<file path="config.mk">
export PLATFORM = asap7
export DESIGN_NAME = writeback_unit
export DESIGN_NICKNAME = d
export VERILOG_FILES = /design/src/rtl/rv16_pkg.sv /design/src/rtl/wb_fifo.sv /design/src/rtl/writeback_unit.sv
export SDC_FILE = /design/constraint.sdc
export NUM_CORES = 1
export LEC_CHECK = 0
export BUFFER_PORTS_ARGS = -buffer_cell BUFx2_ASAP7_75t_R
export CORE_MARGIN = 1.2
export CORE_UTILIZATION = 50
export CORNER = TC
export CTS_CLUSTER_SIZE = 40
export DETAILED_ROUTE_END_ITERATION = 8
export PLACE_DENSITY_LB_ADDON = 0.3
export SYNTH_ARGS = -nofsm -noshare
export SYNTH_HDL_FRONTEND = slang
export SYNTH_SLANG_ARGS = --single-unit
</file>
<file path="constraint.sdc">
# times in ps, capacitances in fF
create_clock -name clk -period 360 [get_ports clk]
set_clock_uncertainty 15 [all_clocks]
set_input_delay 36 -clock clk [delete_from_list [all_inputs] [get_ports clk]]
set_output_delay 36 -clock clk [all_outputs]
set_load 10 [all_outputs]
</file>
<file path="src/rtl/rv16_pkg.sv">
// Shared core-wide widths and the writeback request record.
package rv16_pkg;
   localparam int XLEN     = 16;
   localparam int REG_AW   = 5;
   localparam int NUM_REGS = 32;

   typedef struct packed {
      logic [REG_AW-1:0] rd;
      logic [XLEN-1:0]   data;
   } wb_req_t;
endpackage

</file>
<file path="src/rtl/wb_fifo.sv">
// Small synchronous FIFO of writeback requests; head is visible combinationally.
module wb_fifo
   import rv16_pkg::*;
#(
   parameter int DEPTH = 2
) (
   input  logic    clk,
   input  logic    rst,
   input  logic    push,
   input  wb_req_t push_req,
   input  logic    pop,
   output wb_req_t head,
   output logic    full,
   output logic    empty
);
   localparam int PW = $clog2(DEPTH);
   localparam int CW = PW + 1;

   wb_req_t         mem_q [DEPTH];
   logic [PW-1:0]   wr_ptr_q, rd_ptr_q;
   logic [CW-1:0]   count_q;
   logic            do_push, do_pop;

   assign full    = (count_q == CW'(DEPTH));
   assign empty   = (count_q == '0);
   assign do_push = push && !full;
   assign do_pop  = pop && !empty;
   assign head    = mem_q[rd_ptr_q];

   // Storage carries no reset; validity is tracked solely by count_q.
   always_ff @(posedge clk) begin
      if (do_push) begin
         mem_q[wr_ptr_q] <= push_req;
      end
   end

   always_ff @(posedge clk) begin
      if (rst) begin
         wr_ptr_q <= '0;
         rd_ptr_q <= '0;
         count_q  <= '0;
      end else begin
         if (do_push) wr_ptr_q <= wr_ptr_q + PW'(1);
         if (do_pop)  rd_ptr_q <= rd_ptr_q + PW'(1);
         count_q <= count_q + CW'(do_push) - CW'(do_pop);
      end
   end
endmodule

</file>
<file path="src/rtl/writeback_unit.sv">
// Final pipeline stage: arbitrates ALU results against buffered load returns
// onto the register-file write port and tracks registers awaiting load data.
module writeback_unit
   import rv16_pkg::*;
#(
   parameter int LD_DEPTH   = 2,
   parameter int STARVE_MAX = 4
) (
   input  logic                clk,
   input  logic                rst,
   input  logic                alu_valid,
   input  logic [REG_AW-1:0]   alu_rd,
   input  logic [XLEN-1:0]     alu_data,
   output logic                alu_stall,
   input  logic                ld_valid,
   output logic                ld_ready,
   input  logic [REG_AW-1:0]   ld_rd,
   input  logic [XLEN-1:0]     ld_data,
   input  logic                issue_ld,
   input  logic [REG_AW-1:0]   issue_rd,
   output logic [NUM_REGS-1:0] pending_mask,
   output logic                we,
   output logic [REG_AW-1:0]   wr_addr,
   output logic [XLEN-1:0]     wr_data
);
   localparam int AW = $clog2(STARVE_MAX + 1);

   wb_req_t             head;
   logic                full, empty;
   logic                alu_xfer, ld_push, ld_pop;
   logic [AW-1:0]       age_q, age_d;
   logic [NUM_REGS-1:0] pend_q, pend_d;
   logic                we_q, we_d;
   logic [REG_AW-1:0]   addr_q, addr_d;
   logic [XLEN-1:0]     data_q, data_d;

   assign ld_ready  = !rst && !full;
   assign alu_stall = !rst && !empty && (age_q >= AW'(STARVE_MAX));
   assign alu_xfer  = alu_valid && !alu_stall;
   assign ld_push   = ld_valid && ld_ready;
   assign ld_pop    = !rst && !alu_xfer && !empty;

   wb_fifo #(.DEPTH(LD_DEPTH)) u_fifo (
      .clk      (clk),
      .rst      (rst),
      .push     (ld_push),
      .push_req ('{rd: ld_rd, data: ld_data}),
      .pop      (ld_pop),
      .head     (head),
      .full     (full),
      .empty    (empty)
   );

   always_comb begin
      we_d   = 1'b0;
      addr_d = '0;
      data_d = '0;
      if (alu_xfer) begin
         we_d   = (alu_rd != '0);
         addr_d = alu_rd;
         data_d = alu_data;
      end else if (ld_pop) begin
         we_d   = (head.rd != '0);
         addr_d = head.rd;
         data_d = head.data;
      end
   end

   always_comb begin
      age_d = age_q;
      if (empty || ld_pop) begin
         age_d = '0;
      end else if (age_q < AW'(STARVE_MAX)) begin
         age_d = age_q + AW'(1);
      end
   end

   // Set is applied after clear so a same-cycle issue to the popped register wins.
   always_comb begin
      pend_d = pend_q;
      if (ld_pop) pend_d[head.rd] = 1'b0;
      if (issue_ld && issue_rd != '0) pend_d[issue_rd] = 1'b1;
      pend_d[0] = 1'b0;
   end

   always_ff @(posedge clk) begin
      if (rst) begin
         we_q   <= 1'b0;
         addr_q <= '0;
         data_q <= '0;
         age_q  <= '0;
         pend_q <= '0;
      end else begin
         we_q   <= we_d;
         addr_q <= addr_d;
         data_q <= data_d;
         age_q  <= age_d;
         pend_q <= pend_d;
      end
   end

   assign we           = we_q;
   assign wr_addr      = addr_q;
   assign wr_data      = data_q;
   assign pending_mask = pend_q;
endmodule
</file>
==> Word-level counts from Yosys, hierarchy flattened <==
Memory sizes are Yosys's and may differ from the RTL's. A register that Yosys moved wholly into a read port is not among the register bits.
Cells that the tools add are included.
{ "classes": {"n_eq_ne": 1, "reduce_logical": 23, "bitwise": 3, "addsub": 5, "muxes": 16, "magnitude_cmp": 6} }
{ "ops": {"columns": ["operator", "count"], "rows": [
  ["2-to-1 mux 32 bit", 2],
  ["AND 32 bit", 1],
  ["2-to-1 mux 16 bit", 2],
  ["NOT 32 bit", 1],
  ["OR 32 bit", 1],
  ["nonzero test 5 bit", 3],
  ["logical AND 1 bit", 12],
  ["< comparator 5 x 6 -> 1 bit, second input constant", 2],
  ["demux 1 bit (select 5 bit)", 2],
  [">= comparator 5 x 1 -> 1 bit, second input constant", 2],
  ["2-to-1 mux 5 bit", 2],
  ["2-to-1 mux 1 bit", 8],
  ["logical NOT 1 bit", 5],
  ["adder 3 x 1 -> 3 bit, second input constant", 1],
  [">= comparator 3 bit, second input constant", 1],
  ["< comparator 3 bit, second input constant", 1],
  ["adder 1 bit, second input constant", 2],
  ["adder 2 x 1 -> 2 bit", 1],
  ["== test 2 bit, second input constant", 1],
  ["logical NOT 2 bit", 1],
  ["OR reduction 2 bit", 1],
  ["subtractor 2 x 1 -> 2 bit", 1],
  ["logical OR 1 bit", 1]
]} }
{ "word_totals": {"output_inout_bits": 56, "ramBits": 42, "regBits": 61, "mem_count": 1} }
{ "memory_table": {"columns": ["memory", "depth", "width", "rd", "rd_clocked_by_memory_dff", "wr", "line_no", "rtl"], "rows": [
  ["u_fifo.mem_q", 2, 21, 1, 1, 1, "wb_fifo.sv:19", "wb_req_t mem_q [DEPTH];"]
]} }

==> Depth between registers and ports, before layout <==
{ "logic_depth": {"word_depth": 12, "ltp_mapped": 7, "mapped_depth_nobuf": 5} }

==> By module <==
Synthesis repeated with hierarchy kept, for this count alone.
{ "hier_totals": {"cells_unflattened": 538, "area_unflattened_um2": 67.957} }
{ "by_module_without_submodules": {"columns": ["module", "area_per_inst_um2", "n_inst", "cells_per_inst"], "rows": [
  ["writeback_unit", 36.946, 1, 299],
  ["wb_fifo", 31.012, 1, 239]
]} }

==> Worst setup path before layout <==
Ideal clock, no wire load.
{ "synth_timing": {"path_type": "reg2reg", "startpoint": "register u_fifo.count_q[1]", "endpoint": "register pend_q[13] (netlist: pending_mask[13])", "stages_incl_launch_ff": 6, "path_buffers": 0, "arrival_ps": 263.5, "period_less_slack_ps": 299.1, "setup_slack_ps": 60.9, "cell_sequence": "DFFHQNx1 AOI221x1 OA211x2 AND3x4 NAND2x1 AO33x2"} }
{ "synth_via": {"elab_chain_cells": 12} }
{ "synth_lines": {"columns": ["item", "line_no", "rtl"], "rows": [
  ["from (decl)", "wb_fifo.sv:21", "logic [CW-1:0] count_q;"],
  ["from (signal assigned)", "wb_fifo.sv:45", "count_q <= count_q + CW'(do_push) - CW'(do_pop);"],
  ["logical NOT 2 bit *", "wb_fifo.sv:25", "assign empty = (count_q == '0);"],
  ["logical NOT 1 bit *", "writeback_unit.sv:38, writeback_unit.sv:41", null],
  ["logical AND 1 bit (2 in series)", "writeback_unit.sv:38", "assign alu_stall = !rst && !empty && (age_q >= AW'(STARVE_MAX));"],
  ["logical NOT 1 bit", "writeback_unit.sv:39", "assign alu_xfer = alu_valid && !alu_stall;"],
  ["logical AND 1 bit", "writeback_unit.sv:39", null],
  ["logical NOT 1 bit", "writeback_unit.sv:41", "assign ld_pop = !rst && !alu_xfer && !empty;"],
  ["logical AND 1 bit", "writeback_unit.sv:41", null],
  ["logical AND 1 bit *", "writeback_unit.sv:41", null],
  ["2-to-1 mux 32 bit *", "writeback_unit.sv:81", "if (ld_pop) pend_d[head.rd] = 1'b0;"],
  ["OR 32 bit (no source line)", null, null],
  ["2-to-1 mux 32 bit *", "writeback_unit.sv:82", "if (issue_ld && issue_rd != '0) pend_d[issue_rd] = 1'b1;"],
  ["to (signal assigned)", "writeback_unit.sv:98", "pend_q <= pend_d;"],
  ["to (decl)", "writeback_unit.sv:32", "logic [NUM_REGS-1:0] pend_q, pend_d;"]
]} }
Mark *: on every way between the ends. The rest lies on a longest branch, timed or not.
A chain may end at the register's enable or synchronous reset.

==> metrics.txt <==
outcome=finished, final reports clean; pwr dens=about 10,000 mW/mm^2; CP Class=flip-flop to flip-flop; first-pass GRT wire length=about 2400 um; via count=around 5.4k; row count=between 40 and 50; post_cts resized=0; Pre-antenna DRT Iters=4; slowest CP cell=DFFHQNx1; syn_nets=between 500 and 600; Hold Fails Final Rpt=0; synth cell count leaders=DFFHQNx1 (103), INVx1 (71), AO21x1 (64); worst relative slew slack=56.9%; Max-Cap Viols=0; Area Overhead vs Synth=26.0%; Setup TNS Final=0 ps; Post-route DRC=0; vias in the first global route=between 5k and 6k; min-delay worst type=input pin to flip-flop; GPL Wtd Cong=approximately 0.58; peak supply drop=0.00374 V; worst skew pair latency=between 60 and 70 ps; root buffer cell=BUFx4; count leader, synth=DFFHQNx1; syn avg cell area=approximately 0.13 sq um; CP Cell Sequence=INVx1, BUFx3, OR3x1, AOI211x1, AO21x1, AOI21x1, BUFx2; LEAKAGE=74.8 nW; Total Routing Usage GR=9.16%; Crit path required time=roughly 400 ps; CTS sink cnt=103; Post-Layout Cell Count=between 800 and 900; max-slew violations=0; Worst-path clk slew=around 30 ps; final period utilization=between 90 and 100%; io pins=about 110; top cell type's share of synthesized area=between 40% and 50%; Iteration-0 DRC Markers=98; CTS tree=done; M4 routed WL=around 140 um; DIE AREA=slightly below 200 sq um; M3 WL=723 um; Num CTS Buffers=9; placed inst area=around 77 sq um; final antenna-violating net count=0; min Tclk post-route=327 ps; RSZ-0062 raised after global routing=false; arrival time at the worst endpoint=368 ps; crit path launch type=flip-flop; largest net degree at the start of global routing=56; Synth Warn #=1; core area=131 sq um; drt total wl=about 1500 um; cell area after layout=~85 sq um; max incr delay on CP=between 80 and 90 ps; synthesized flop and latch total=103; Synth cell types=32; Remaining Overflow, GRT=0; DPL Wire Length=about 1100 um; Post-synth ARST share=0%; layout cell share with drive strength beyond 1=40.4%; post-synthesis cell count=roughly 540; DIE HEIGHT=about 14 um; clk buf depth=2; Setup violations, final=0; Via density=6.59; Die Wd=14.0 um; initial core utilization=between 50% and 60%; Top Layer Used=M5; Least-Margin Pin Slew=around 140 ps; ys flop type=DFFHQNx1; Synth area leader=DFFHQNx1; top post-synthesis cells by area=DFFHQNx1 (44%), AO21x1 (8.3%), NAND2x1 (7.9%); Mapped Area=67.8 sq um; Seq/Total Area, Yosys=between 40 and 50%; dpl cells=710; H-tree lvl count=3; Port-buffer cells=~110; M2 wire length=~540 um; fmax=between 3000 and 4000 MHz; Crit. End Element=flip-flop; Antenna diodes=0; CP Max Fanout=11; wire per inst=~1.8 um; Final #Nets=just under 800
cell usage in the layout, fill, tap and decap left out, types with 2 or more instances in the layout:
master and count:
AND2x4 2, AND2x2 40, BUFx4 9, OR2x2 3, AO32x2 2, NAND3x1 2
NAND2x1 61, OA211x2 5, AO21x1 64, NOR2x1 48, OR3x1 13, BUFx10 2
AND3x1 17, BUFx2 195, AOI21x1 13, AND5x1 2, INVx6 2, BUFx3 10
OR4x1 3, INVx1 71, AND4x1 2, NOR3x1 2, OA21x2 10, XNOR2x2 2
AOI211x1 2, DFFHQNx1 103, INVx3 2, OAI21x1 2, AO33x2 7, BUFx6f 2
AO32x1 27
registers in the layout, summed over array words and instances (netlist names), named ones only:
name             flops
wr_data             16
u_fifo.rd_ptr_q      1
pending_mask        31
wr_addr              5
we                   1
u_fifo.count_q       2
u_fifo.mem_q        42
age_q                3
u_fifo.wr_ptr_q      1
through the flow:
stage          util [%]  worst slack (ps)  hold slack, ps  power (mW)
3_5_place_dp       58.6              56.3            47.5       0.664
6_report           65.2              33.0            3.34       0.886
2_1_floorplan         -              60.9            24.6       0.628
5_1_grt            65.2              23.5          -0.815       0.912
4_1_cts            64.6              37.8            1.28       0.885
3_3_place_gp       58.6              65.7            45.2       0.661
layer usage:
layer | GRT usage, % | up-vias
M1 | - | 2167
M2 | 19.6 | 2774
M3 | 18.7 | 351
M4 | 3.00 | 76
M5 | 3.26 | 0
M6 | 0 | 0
M7 | 0 | -
worst max-delay path: cells and delay by family, from the launching register on:
family	cells	cell delay [ps]
compound gates	3	84
buf+inv	3	101
flops	1	83
simple gates	1	29
logic make-up after synthesis:
kind of cell              share of synthesized area [%]
DFF                                                44.3
xor gates and xnor gates                          0.473
AOI/OAI and AO/OA                                  20.7
buffers and inverters                              8.00
other                                            0.0645
and+or+nand+nor                                    26.4
where the power goes:
part,total [mW],internal (mW),switching (mW),leakage (nW)
sequential,0.445,0.406,0.0393,23.2
combinational,0.221,0.104,0.117,48.8
clock,0.220,0.102,0.118,2.86
total,0.886,0.613,0.274,74.8
layout make-up:
cell class                 instances  area [sq um]
clock buffer                      12          1.76
clock inverter                     4         0.379
fill                             688          45.6
inverter                          71          3.11
multi-input combinational        333          32.3
sequential                       103          30.0
tap                               84          2.45
tie                                1        0.0437
timing repair buffer             207          15.4
worst paths after layout:
path	start	end	slack, ps	depth (start not counted)
max	flip-flop	pending_mask[17]	33	7
min	alu_data[11]	wr_data[11]	3	4
max reg2reg	flip-flop	pending_mask[17]	33	7
min reg2reg	age_q[0]	age_q[0]	47	1
what timing repair did:
action,4_1_cts,5_1_grt
setup buffers,0,0
hold buffers,78,11
hold endpoints to repair,80,11
(Power assumes the default switching activity.)
